File: config.mk
export PLATFORM = asap7
export DESIGN_NAME = freq_counter_multi
export DESIGN_NICKNAME = d
export VERILOG_FILES = /design/src/rtl/freq_counter_multi.sv
export SDC_FILE = /design/constraint.sdc
export NUM_CORES = 1
export LEC_CHECK = 0
export BUFFER_PORTS_ARGS = -buffer_cell BUFx4_ASAP7_75t_R
export CELL_PAD_IN_SITES_DETAIL_PLACEMENT = 1
export CELL_PAD_IN_SITES_GLOBAL_PLACEMENT = 2
export CORE_ASPECT_RATIO = 0.7
export CORE_MARGIN = 1
export CORE_UTILIZATION = 25
export CORNER = TC
export CTS_CLUSTER_DIAMETER = 8
export DETAILED_ROUTE_END_ITERATION = 6
export GPL_ROUTABILITY_DRIVEN = 1
export GPL_TIMING_DRIVEN = 0
export MAX_ROUTING_LAYER = M5
export PLACE_DENSITY_LB_ADDON = 0.1
export SLEW_MARGIN = 20
export SYNTH_ARGS = -nofsm -noshare
export SYNTH_HDL_FRONTEND = slang
export SYNTH_SLANG_ARGS = --single-unit
export TNS_END_PERCENT = 10
File: constraint.sdc
# times in ps, capacitances in fF
create_clock -name sys_clk -period 1168 [get_ports sys_clk]
set_input_delay 116.8 -clock sys_clk [delete_from_list [all_inputs] [get_ports sys_clk]]
set_output_delay 116.8 -clock sys_clk [all_outputs]
set_load 1 [all_outputs]
File: src/rtl/freq_counter_multi.sv
// freq_counter_multi: multi-channel direct-count frequency meter over a shared gate window.
// Latency: sig_in rise -> edge counted SYNC_STAGES+1 cycles later; results latched 1 cycle after window end.
// Backpressure: none; cnt_valid is a one-cycle strobe and the buffers hold until the next window end.
// Ports: sys_clk/rst_n clock and async active-low reset; sig_in[CH] async test inputs; en measurement
//   enable; gate_sel selects window length (CLK_HZ / 1, 10, 100, 1000 cycles); sig_freq_cnt_buf holds
//   one CNT_W count per channel; cnt_ovf per-channel saturation flag; cnt_valid update strobe;
//   gate_active high while a window is running.
module freq_counter_multi #(
   parameter int CH          = 4,
   parameter int CNT_W       = 32,
   parameter int CLK_HZ      = 100_000_000,
   parameter int SYNC_STAGES = 2
) (
   input  logic                sys_clk,
   input  logic                rst_n,
   input  logic [CH-1:0]       sig_in,
   input  logic                en,
   input  logic [1:0]          gate_sel,
   output logic [CH*CNT_W-1:0] sig_freq_cnt_buf,
   output logic [CH-1:0]       cnt_ovf,
   output logic                cnt_valid,
   output logic                gate_active
);

   // CLK_HZ is a multiple of 1000, never a power of two, so clog2 bits also hold CLK_HZ itself.
   localparam int GW = $clog2(CLK_HZ);
   localparam logic [GW-1:0]    LEN_1S   = GW'(CLK_HZ);
   localparam logic [GW-1:0]    LEN_100M = GW'(CLK_HZ / 10);
   localparam logic [GW-1:0]    LEN_10M  = GW'(CLK_HZ / 100);
   localparam logic [GW-1:0]    LEN_1M   = GW'(CLK_HZ / 1000);
   localparam logic [CNT_W-1:0] CNT_MAX  = '1;

   typedef enum logic {IDLE, RUN} state_t;

   state_t              state_q, state_d;
   logic [CH-1:0]       sync_q [SYNC_STAGES];
   logic [CH-1:0]       prev_q;
   logic [CH-1:0]       edge_w;
   logic [GW-1:0]       gate_cnt_q, gate_cnt_d;
   logic [GW-1:0]       gate_len_q, gate_len_d;
   logic [GW-1:0]       sel_len;
   logic                win_last;
   logic [CNT_W-1:0]    acc_q [CH];
   logic [CNT_W-1:0]    acc_d [CH];
   logic [CNT_W-1:0]    acc_inc [CH];
   logic [CH-1:0]       sat_hit;
   logic [CH-1:0]       acc_ovf_q, acc_ovf_d;
   logic [CH*CNT_W-1:0] buf_q, buf_d;
   logic [CH-1:0]       ovf_q, ovf_d;
   logic                valid_q, valid_d;

   // Synchroniser chain plus previous-value flop; not gated by en so edges stay coherent across aborts.
   always_ff @(posedge sys_clk or negedge rst_n) begin
      if (!rst_n) begin
         for (int s = 0; s < SYNC_STAGES; s++) sync_q[s] <= '0;
         prev_q <= '0;
      end else begin
         sync_q[0] <= sig_in;
         for (int s = 1; s < SYNC_STAGES; s++) sync_q[s] <= sync_q[s-1];
         prev_q <= sync_q[SYNC_STAGES-1];
      end
   end

   assign edge_w = sync_q[SYNC_STAGES-1] & ~prev_q;

   always_comb begin
      sel_len = LEN_1S;
      unique case (gate_sel)
         2'd0: sel_len = LEN_1S;
         2'd1: sel_len = LEN_100M;
         2'd2: sel_len = LEN_10M;
         2'd3: sel_len = LEN_1M;
      endcase
   end

   // Saturating increment: an edge arriving at full scale is dropped and flagged instead of wrapping.
   always_comb begin
      sat_hit = '0;
      acc_inc = acc_q;
      for (int i = 0; i < CH; i++) begin
         sat_hit[i] = edge_w[i] & (acc_q[i] == CNT_MAX);
         if (edge_w[i] && !sat_hit[i]) acc_inc[i] = acc_q[i] + CNT_W'(1);
      end
   end

   assign win_last = (gate_cnt_q == gate_len_q - GW'(1));

   always_comb begin
      state_d    = state_q;
      gate_cnt_d = gate_cnt_q;
      gate_len_d = gate_len_q;
      acc_d      = acc_q;
      acc_ovf_d  = acc_ovf_q;
      buf_d      = buf_q;
      ovf_d      = ovf_q;
      valid_d    = 1'b0;
      unique case (state_q)
         IDLE: begin
            gate_cnt_d = '0;
            gate_len_d = sel_len;
            acc_ovf_d  = '0;
            for (int i = 0; i < CH; i++) acc_d[i] = '0;
            if (en) state_d = RUN;
         end
         RUN: begin
            if (!en) begin
               // Abort wins even on the last window cycle: nothing is latched.
               state_d = IDLE;
            end else if (win_last) begin
               // The last-cycle edge belongs to the closing window; the next window starts from zero.
               for (int i = 0; i < CH; i++) begin
                  buf_d[i*CNT_W +: CNT_W] = acc_inc[i];
                  ovf_d[i]                = acc_ovf_q[i] | sat_hit[i];
                  acc_d[i]                = '0;
               end
               acc_ovf_d  = '0;
               valid_d    = 1'b1;
               gate_cnt_d = '0;
               gate_len_d = sel_len;
            end else begin
               acc_d      = acc_inc;
               acc_ovf_d  = acc_ovf_q | sat_hit;
               gate_cnt_d = gate_cnt_q + GW'(1);
            end
         end
      endcase
   end

   always_ff @(posedge sys_clk or negedge rst_n) begin
      if (!rst_n) begin
         state_q    <= IDLE;
         gate_cnt_q <= '0;
         gate_len_q <= LEN_1S;
         for (int i = 0; i < CH; i++) acc_q[i] <= '0;
         acc_ovf_q  <= '0;
         buf_q      <= '0;
         ovf_q      <= '0;
         valid_q    <= 1'b0;
      end else begin
         state_q    <= state_d;
         gate_cnt_q <= gate_cnt_d;
         gate_len_q <= gate_len_d;
         acc_q      <= acc_d;
         acc_ovf_q  <= acc_ovf_d;
         buf_q      <= buf_d;
         ovf_q      <= ovf_d;
         valid_q    <= valid_d;
      end
   end

   assign sig_freq_cnt_buf = buf_q;
   assign cnt_ovf          = ovf_q;
   assign cnt_valid        = valid_q;
   assign gate_active      = (state_q == RUN);

endmodule

==> results.cfg, run 1 <==
[yosys]
synth_cells = 1821
avgSynthCellArea_um2 = 0.147
yosysWarnings = 1
synth.ff_latch_count = 316
async_reset_ff_share_pct = 100
synth_cell_types = 44
synth_ff_type = DFFASRHQNx1
yosysSeqAreaShare_pct = 44.8
netlist_area_um2 = 268

[power]
finalPower_mw = 0.664
p_per_area_nw_per_um2 = 2060
leakage_nw = 279
vdd_drop_max_v = 0.000835

[layout]
most-common-layout-cells = 316 x DFFASRHQNx1, 316 x TIEHIx1, 261 x INVx1
antenna_cells = 0
fillers = 5532
regArea_um2 = 120
multi_input_area_um2 = 128
final_nets = 2329
syn_to_final_growth_pct = 20.2
drive_gt1_share_pct = 31.2

[floorplan]
core_um2 = 1060
rows = 101
die_width_um = 41.1
initial_core_util_pct = 25.1
fp.dieArea_um2 = 1210
io_pins = 143
fp.dieH_um = 29.4

[drt]
vias_per_cell = 7.61
ant_nets = 0
wl_per_cell_um = 3.30
vias = 19800
routed_wl_um = 8580
drc = 0
drt_iter0_drc = 348
drt_pass1_iterations = 4

[sta]
fin_worst_skew_ps = 10.2
maxSlewViolCount = 0
worst_pin_slew_ps = 246
rsz0062_at_grt = no
setup_tns_ps = 0
timing.slew.headroom_pct = 23.0
clock.fmax_mhz = 2040
period_minus_slack_ps = 490
fin_crit_sh_pct = 42.0
setup_viol = 0
hold_viol = 0

[setup_path]
worstSetupPathType = reg2reg
crit_family = buffers and inverters
worst-path-max-fanout = 10
worst_path_most_repeated_cell = BUFx3
crit_chain = AND5x2 > BUFx6f > AO21x1 > XNOR2x2 > AO211x2 > OR5x1 > BUFx3 > BUFx3 > BUFx3 > AOI21x1
critPathCaptureType = register
worstPathRequired_ps = 1235
crit_buf_inv = 4
crit_slowest_cell = DFFASRHQNx1
startpoint_type = register
max_stage_delay_ps = 86
worstPathArrival_ps = 558

[clock_network]
cts_made_buffers = 35
clock_path_buffers = 3
cts_setup_buffers = 0
clk_pin_slew_worst_paths_ps = 17
insertion_delay_ps = 95
cts_root_buf = BUFx8
ctsHoldBuffers = 0
cts_tree = built
cts.htree.levels = 2
cts.sinks = 316
ctsResizeCount = 0

[worst_hold_path]
hold_class = in2async

[run]
max_cap_violations = 0

[placed_design]
gp_congestion = 0.602
dp_hpwl_um = 6250
numPortBuffers = 142

[global_routing]
grt_pass1_vias = 17900
globalRouteTotalUtil_pct = 10.9
grt_pass1_wl_um = 12100
grt-ovfl-total = 0
grt_start_max_net_pins = 97

[outcome]
outcome = complete, no violations
==> flip-flops by register name (all words and copies together), names as in the netlist <==
name              cells
acc_ovf_q             4
acc_q               128
cnt_ovf               4
cnt_valid             1
gate_active           1
gate_cnt_q           27
gate_len_q           11
prev_q                4
sig_freq_cnt_buf    128
sync_q                8
==> per-layer routing <==
layer | vias up | wire, um | GRT usage (%)
M6 | 0 | 0 | -
M7 | - | 0 | -
M5 | 0 | 196 | 1.45
M1 | 6863 | - | -
M4 | 177 | 396 | 1.59
M3 | 741 | 3890 | 15.6
M2 | 12000 | 4100 | 22.1
==> through the flow <==
stage / std cells / hold slack, ps / worst slack (ps) / area [um^2] / util [%]
2_1_floorplan: 2136 / 46.6 / 735 / 281 / -
3_3_place_gp: 2531 / 47.1 / 539 / 303 / 28.5
3_5_place_dp: 2534 / 47.6 / 681 / 305 / 28.6
4_1_cts: 2597 / 17.5 / 674 / 321 / 30.1
5_1_grt: 2599 / 13.1 / 663 / 322 / 30.2
6_report: 2599 / 22.9 / 678 / 322 / 30.2
==> cell usage after synthesis (8+ instances only) <==
| library cell | instances | area (um^2) |
|---|---|---|
| OA31x2 | 15 | 3.28 |
| NAND3x1 | 8 | 1.28 |
| AO31x2 | 10 | 2.33 |
| OR3x1 | 78 | 6.82 |
| AO21x1 | 66 | 5.77 |
| OAI21x1 | 24 | 2.80 |
| AND5x1 | 11 | 1.28 |
| OR5x1 | 31 | 3.62 |
| XOR2x2 | 21 | 3.37 |
| XNOR2x2 | 110 | 17.6 |
| INVx1 | 261 | 11.4 |
| AO32x1 | 23 | 2.68 |
| OR2x2 | 40 | 3.50 |
| AOI21x1 | 44 | 5.13 |
| BUFx3 | 12 | 1.05 |
| NOR3x1 | 13 | 2.08 |
| AO221x1 | 40 | 5.83 |
| BUFx2 | 80 | 5.83 |
| AND2x2 | 109 | 9.54 |
| OAI22x1 | 40 | 5.83 |
| OR4x1 | 32 | 3.27 |
| BUFx6f | 9 | 1.31 |
| OA21x2 | 86 | 8.78 |
| DFFASRHQNx1 | 316 | 120 |
| NOR2x1 | 74 | 6.47 |
| NAND2x1 | 117 | 10.2 |
| AND3x1 | 55 | 4.81 |
| AND4x1 | 52 | 5.31 |
| OA211x2 | 10 | 1.17 |
==> kinds of logic after synthesis <==
group	share of synthesized area (%)
flops	44.8
buf+inv	7.45
xor+xnor	7.98
compound gates	17.6
simple gates	22.2
other cells	0.0163
==> worst paths after layout <==
check	start	slack (ps)	cells past startpoint	to
setup / recovery	gate_len_q[24]	678	10	sig_freq_cnt_buf[55]
hold / removal	rst_n	23	1	sig_freq_cnt_buf[117]
setup reg to reg	gate_len_q[24]	678	10	sig_freq_cnt_buf[55]
hold reg to reg	sync_q[5]	47	1	sync_q[1]
max in group asynchronous	rst_n	853	4	acc_q[122]
min in group sys_clk	sig_in[3]	32	1	sync_q[7]
==> report_power, final <==
part / switching [mW] / leakage, nW / internal (mW)
Combinational: 0.0355 / 205 / 0.0163
Sequential: 0.00283 / 51.4 / 0.211
Clock: 0.163 / 22.2 / 0.235
==> area by class of cell <==
cell class | instances | area share, %
Sequential cell | 316 | 37.2
Inverter | 261 | 3.55
Buffer | 104 | 2.65
Timing Repair Buffer | 147 | 5.22
Multi-Input combinational cell | 1139 | 39.7
Clock buffer | 44 | 3.87
Clock inverter | 19 | 1.16
Tap cell | 253 | 2.29
Tie cell | 316 | 4.29
==> worst reg2reg max path, stage delays in order (launching register included) <==
cell,delay (ps)
DFFASRHQNx1,86
AND5x2,54
BUFx6f,26
AO21x1,28
XNOR2x2,41
AO211x2,26
OR5x1,46
BUFx3,32
BUFx3,45
BUFx3,46
AOI21x1,32
Power figures use the tool's default switching activity.
==> run 2, diff against run 1 <==
==> constraint.sdc (replaced) <==
# times in ps, capacitances in fF
create_clock -name sys_clk -period 430 [get_ports sys_clk]
set_input_delay 43 -clock sys_clk [delete_from_list [all_inputs] [get_ports sys_clk]]
set_output_delay 43 -clock sys_clk [all_outputs]
set_load 1 [all_outputs]
==> run 2 against run 1 <==
  * The flow now finishes with violations (setup timing)
  * Fmax up 12%
  * Routed wire length up 1.8%
  * Register-to-register slack worse by 690 ps
  * Sequential power grew to 2.7 times the previous value
  * Non-clock buffer count rose by 77
  * Utilization increased by 1.1 points
==> results.cfg, run 2 (synthesized netlist as in run 1, its figures left out) <==
[drt]
drt_iter0_drc = 353
wl_m2_um = 4160
drt_pass1_iterations = 4
wl_m3_um = 3970
detailroute.wirelength.m4_um = 410
wl_per_cell_um = 3.26
routed_wl_um = 8730
vias_per_cell = 7.50
drc = 0
vias = 20100
ant_nets = 0

[sta]
fin_worst_skew_ps = 10.3
hold_viol = 0
timing.slew.headroom_pct = 21.4
maxSlewViolCount = 0
worst_pin_slew_ps = 251
clock.fmax_mhz = 2280
fin_crit_sh_pct = 102
period_minus_slack_ps = 438
setup_viol = 44
fin_hold_ws_ps = 10.1
rsz0062_at_grt = yes
worst_slack_ps = -8.45

[clock_network]
cts.htree.levels = 2
clock_path_buffers = 3
clk_pin_slew_worst_paths_ps = 13
cts.sinks = 316
cts_root_buf = BUFx8
cts_made_buffers = 35
insertion_delay_ps = 95
cts_tree = built

[floorplan]
initial_core_util_pct = 25.1
fp.dieArea_um2 = 1210
core_um2 = 1060
io_pins = 143
die_width_um = 41.1
fp.dieH_um = 29.4
rows = 101

[placed_design]
placed_cells = 2534
dp_hpwl_um = 6250
gp_congestion = 0.602
numPortBuffers = 142

[setup_path]
critPathCaptureType = register
max_stage_delay_ps = 57
worstSetupPathType = reg2reg
worstPathArrival_ps = 509
startpoint_type = register
worst-path-max-fanout = 10
worstPathRequired_ps = 500
crit_slowest_cell = DFFASRHQNx1
crit_chain = BUFx6f > AND5x2 > AND5x2 > XNOR2x2 > AO211x2 > OR5x1 > BUFx3 > BUFx12f > BUFx6f > NAND2x1 > OA21x2

[layout]
antenna_cells = 0
drive_gt1_share_pct = 34.2
syn_to_final_growth_pct = 24.5
layout.cells.non_filler = 2676
most-common-layout-cells = 316 x DFFASRHQNx1, 316 x TIEHIx1, 260 x INVx1
final_nets = 2406
fillers = 5621

[worst_hold_path]
hold_class = in2reg

[power]
leakage_nw = 304
p_per_area_nw_per_um2 = 5460
vdd_drop_max_v = 0.00221

[global_routing]
globalRouteTotalUtil_pct = 11.1
grt-ovfl-total = 0
grt_start_max_net_pins = 97
grt_pass1_wl_um = 12300
grt_pass1_vias = 18200

[run]
max_cap_violations = 0

[outcome]
outcome = finished with violations
violations = setup timing
run 2: changes by cell type in the layout (fill, tap and decap cells not counted), moves of 4 or more:
cell	before	now
BUFx6f	9	28
NAND2x2	1	9
BUFx12f	0	12
BUFx4f	2	6
NAND2x1	117	109
BUFx3	12	55
run 2: power breakdown:
| group | switching (mW) | leakage [nW] | internal, mW | total [mW] |
|---|---|---|---|---|
| Sequential | 0.00629 | 51.4 | 0.574 | 0.581 |
| Combinational | 0.102 | 231 | 0.0548 | 0.157 |
| Clock | 0.445 | 22.2 | 0.638 | 1.08 |
| Total | 0.552 | 304 | 1.27 | 1.82 |
run 2: metal layers:
| layer | part of all wire, % | up-vias | GRT usage (%) |
|---|---|---|---|
| M3 | 45 | 794 | 16.1 |
| M2 | 48 | 12100 | 22.5 |
| M5 | 2.2 | 0 | 1.45 |
| M7 | 0 | - | - |
| M6 | 0 | 0 | - |
| M4 | 4.7 | 177 | 1.53 |
| M1 | - | 7016 | - |
run 2: final timing paths:
kind	slack (ps)	cells after the start	end	startpoint
min in group asynchronous	13	5	acc_q[10]	rst_n
hold / removal	10	4	sync_q[7]	sig_in[3]
setup reg to reg	-8	11	sig_freq_cnt_buf[125]	gate_len_q[17]
hold reg to reg	47	1	sync_q[1]	sync_q[5]
setup / recovery	-8	11	sig_freq_cnt_buf[125]	gate_len_q[17]
max in group asynchronous	188	7	acc_q[122]	rst_n
run 2: what timing repair did:
action | in CTS | in global routing
hold buffers | 26 | 0
setup buffers | 28 | 19
pin swaps | 15 | 21
setup endpoints to repair | 256 | 229
hold endpoints to repair | 67 | 0
gates cloned | 5 | 0
run 2: worst max-delay path: cells and delay by family, from the launching register on:
| kind | cells | cell delay (ps) |
|---|---|---|
| buffers and inverters | 4 | 96 |
| flip-flops | 1 | 57 |
| XOR/XNOR | 1 | 42 |
| AO/OA/AOI/OAI | 2 | 49 |
| AND/OR/NAND/NOR | 4 | 157 |
run 2: cell type report:
type / instances / area (um^2) / area share, %
inverter: 261 / 11.4 / 3.43
multi-input combinational: 1139 / 129 / 38.8
tap: 253 / 7.38 / 2.21
buffer: 103 / 11.7 / 3.51
clock buffer: 44 / 12.5 / 3.74
clock inverter: 19 / 3.75 / 1.12
sequential: 316 / 120 / 35.9
tie: 316 / 13.8 / 4.15
timing repair buffer: 225 / 23.8 / 7.15
run 2: stage by stage:
stage	power (mW)	util (%)	TNS (ps)	cell area [um^2]	worst slack, ps
5_1_grt	1.88	31.3	-1303	333	-21.6
4_1_cts	1.84	30.9	-230	329	-18.1
2_1_floorplan	0.685	-	0	281	2.00
3_3_place_gp	0.730	28.5	-6285	303	-125
3_5_place_dp	0.733	28.6	-5963	305	-56.9
6_report	1.82	31.3	-194	333	-8.45
==> run 3, diff against run 2 <==
--- a/config.mk
+++ b/config.mk
@@ -10,7 +10,7 @@
 export CELL_PAD_IN_SITES_GLOBAL_PLACEMENT = 2
 export CORE_ASPECT_RATIO = 0.7
 export CORE_MARGIN = 1
-export CORE_UTILIZATION = 25
+export CORE_UTILIZATION = 38
 export CORNER = TC
 export CTS_CLUSTER_DIAMETER = 8
 export DETAILED_ROUTE_END_ITERATION = 6
==> run 3 against run 2 <==
  * The flow still finishes with violations (setup timing)
  * Die area is 32% lower
  * Via count rose by 0.67%
  * Sequential cell count stayed put
  * Hold slack worse by 4.6 ps
  * Critical path type unchanged
  * Critical endpoint is now sig_freq_cnt_buf[83]
  * Largest cell class unchanged
  * Largest power group unchanged
  * Highest routed layer unchanged
==> results.cfg, run 3 (synthesized netlist as in run 1, its figures left out) <==
[setup_path]
worstPathArrival_ps = 523
crit_chain = AND5x2 > BUFx6f > AO21x1 > XNOR2x2 > AO211x2 > OR5x1 > BUFx6f > BUFx12f > BUFx12f > NAND2x1 > OA21x2
crit_slowest_cell = DFFASRHQNx1
r2r_slack_ps = -20
critPathCaptureType = register
startpoint_type = register
max_stage_delay_ps = 80
reg2reg_from = gate_len_q[5]
worstSetupPathType = reg2reg
reg2reg_to = sig_freq_cnt_buf[83]
worst-path-max-fanout = 7
worstPathRequired_ps = 503
worstRegToRegCells = 11

[layout]
antenna_cells = 0
syn_to_final_growth_pct = 20.5
fillers = 4367
most-common-layout-cells = 316 x DFFASRHQNx1, 316 x TIEHIx1, 260 x INVx1
multi_input_area_um2 = 129
final_nets = 2372
post-route-util_pct = 46.6
layout.cells.non_filler = 2584
drive_gt1_share_pct = 32.7
regArea_um2 = 120
stdcell_area_um2 = 323

[global_routing]
globalRouteTotalUtil_pct = 14.4
grt_pass1_vias = 18000
grt_pass1_wl_um = 11200
grt-ovfl-total = 0
grt_start_max_net_pins = 99

[drt]
vias_per_cell = 7.82
routed_wl_um = 7720
ant_nets = 0
vias = 20200
drt_iter0_drc = 500
drt_pass1_iterations = 4
drc = 0
wl_per_cell_um = 2.99

[floorplan]
fp.dieH_um = 24.2
fp.dieArea_um2 = 816
initial_core_util_pct = 38.7
die_width_um = 33.7
io_pins = 143
rows = 81
core_um2 = 692

[power]
p_per_area_nw_per_um2 = 4780
vdd_drop_max_v = 0.00275
leakage_nw = 287

[placed_design]
placed_cells = 2484
dp_hpwl_um = 5480
dpl_cell_area_um2 = 303
numPortBuffers = 142
gp_congestion = 0.638

[clock_network]
cts.sinks = 316
cts.htree.levels = 1
cts_tree = built
cts_made_buffers = 25
insertion_delay_ps = 98
clock_path_buffers = 3
cts_root_buf = BUFx8
clk_pin_slew_worst_paths_ps = 17

[worst_hold_path]
hold_depth = 4
hold_path_end = sync_q[5]
min_from = sig_in[1]
hold_class = in2reg

[sta]
maxSlewViolCount = 0
fin_worst_skew_ps = 12.5
hold_viol = 0
rsz0062_at_grt = yes
worst_pin_slew_ps = 268
clock.fmax_mhz = 2220
worst_slack_ps = -20.0
setup_viol = 158
timing.slew.headroom_pct = 16.3
period_minus_slack_ps = 450
fin_crit_sh_pct = 105

[outcome]
outcome = finished with violations
violations = setup timing

[run]
max_cap_violations = 0
-- run 3: cell count changes in the layout (fill, tap and decap cells not counted), sizes merged --
| cell | change |
|---|---|
| INV | -3 |
| BUF | -36 |
| CKINVDC | -3 |
-- run 3: layout make-up --
class                      count  share of cell area, %
multi-input combinational   1139                   39.9
sequential                   316                   37.1
timing repair buffer         200                   6.45
tie                          316                   4.29
inverter                     261                   3.54
buffer                       104                   3.45
clock buffer                  32                   2.60
tap                          203                   1.84
clock inverter                13                  0.800
-- run 3: layer usage --
layer	vias to the layer above	track usage [%]	routed length, um
M1	6940	-	-
M2	12000	29.9	3430
M3	1110	20.8	3520
M4	153	2.00	606
M5	0	1.45	158
M6	0	-	0
M7	-	-	0
-- run 3: worst max path at each step --
stage                           endpoint  slack (ps)            from
finish              sig_freq_cnt_buf[83]         -20   gate_len_q[5]
global route        sig_freq_cnt_buf[27]         -28  gate_len_q[17]
CTS                 sig_freq_cnt_buf[45]         -15  gate_len_q[17]
detailed placement            cnt_ovf[2]         -37  gate_len_q[24]
global placement    sig_freq_cnt_buf[55]         -36  gate_len_q[24]
floorplan                      acc_q[22]           2        acc_q[1]
-- run 3: worst max-delay path, delay by kind of cell (launching register included) --
family          cells  cell delay (ps)
flops               1               80
compound gates      3               73
buf+inv             4              101
xor+xnor            1               40
simple gates        3              115
-- run 3: what timing repair did --
item | in CTS | in global routing
hold endpoints to repair | 97 | 0
hold buffers | 26 | 0
setup buffers | 15 | 9
pin swaps | 12 | 29
cloned | 0 | 5
endpoints found under the setup margin | 241 | 247
-- run 3: stage by stage --
step	hold slack [ps]	total power [mW]	TNS (ps)	worst slack, ps
after floorplan	16.3	0.685	0	2.00
after global placement	46.8	0.726	-3116	-35.8
after detailed placement	47.7	0.729	-3470	-36.7
after CTS	0.841	1.55	-1021	-14.8
after global routing	0.848	1.59	-3069	-27.6
final	5.49	1.54	-1584	-20.0
-- run 3: power breakdown --
part | switching [mW] | internal [mW]
logic | 0.0983 | 0.0515
clock network | 0.382 | 0.430
registers | 0.00671 | 0.573
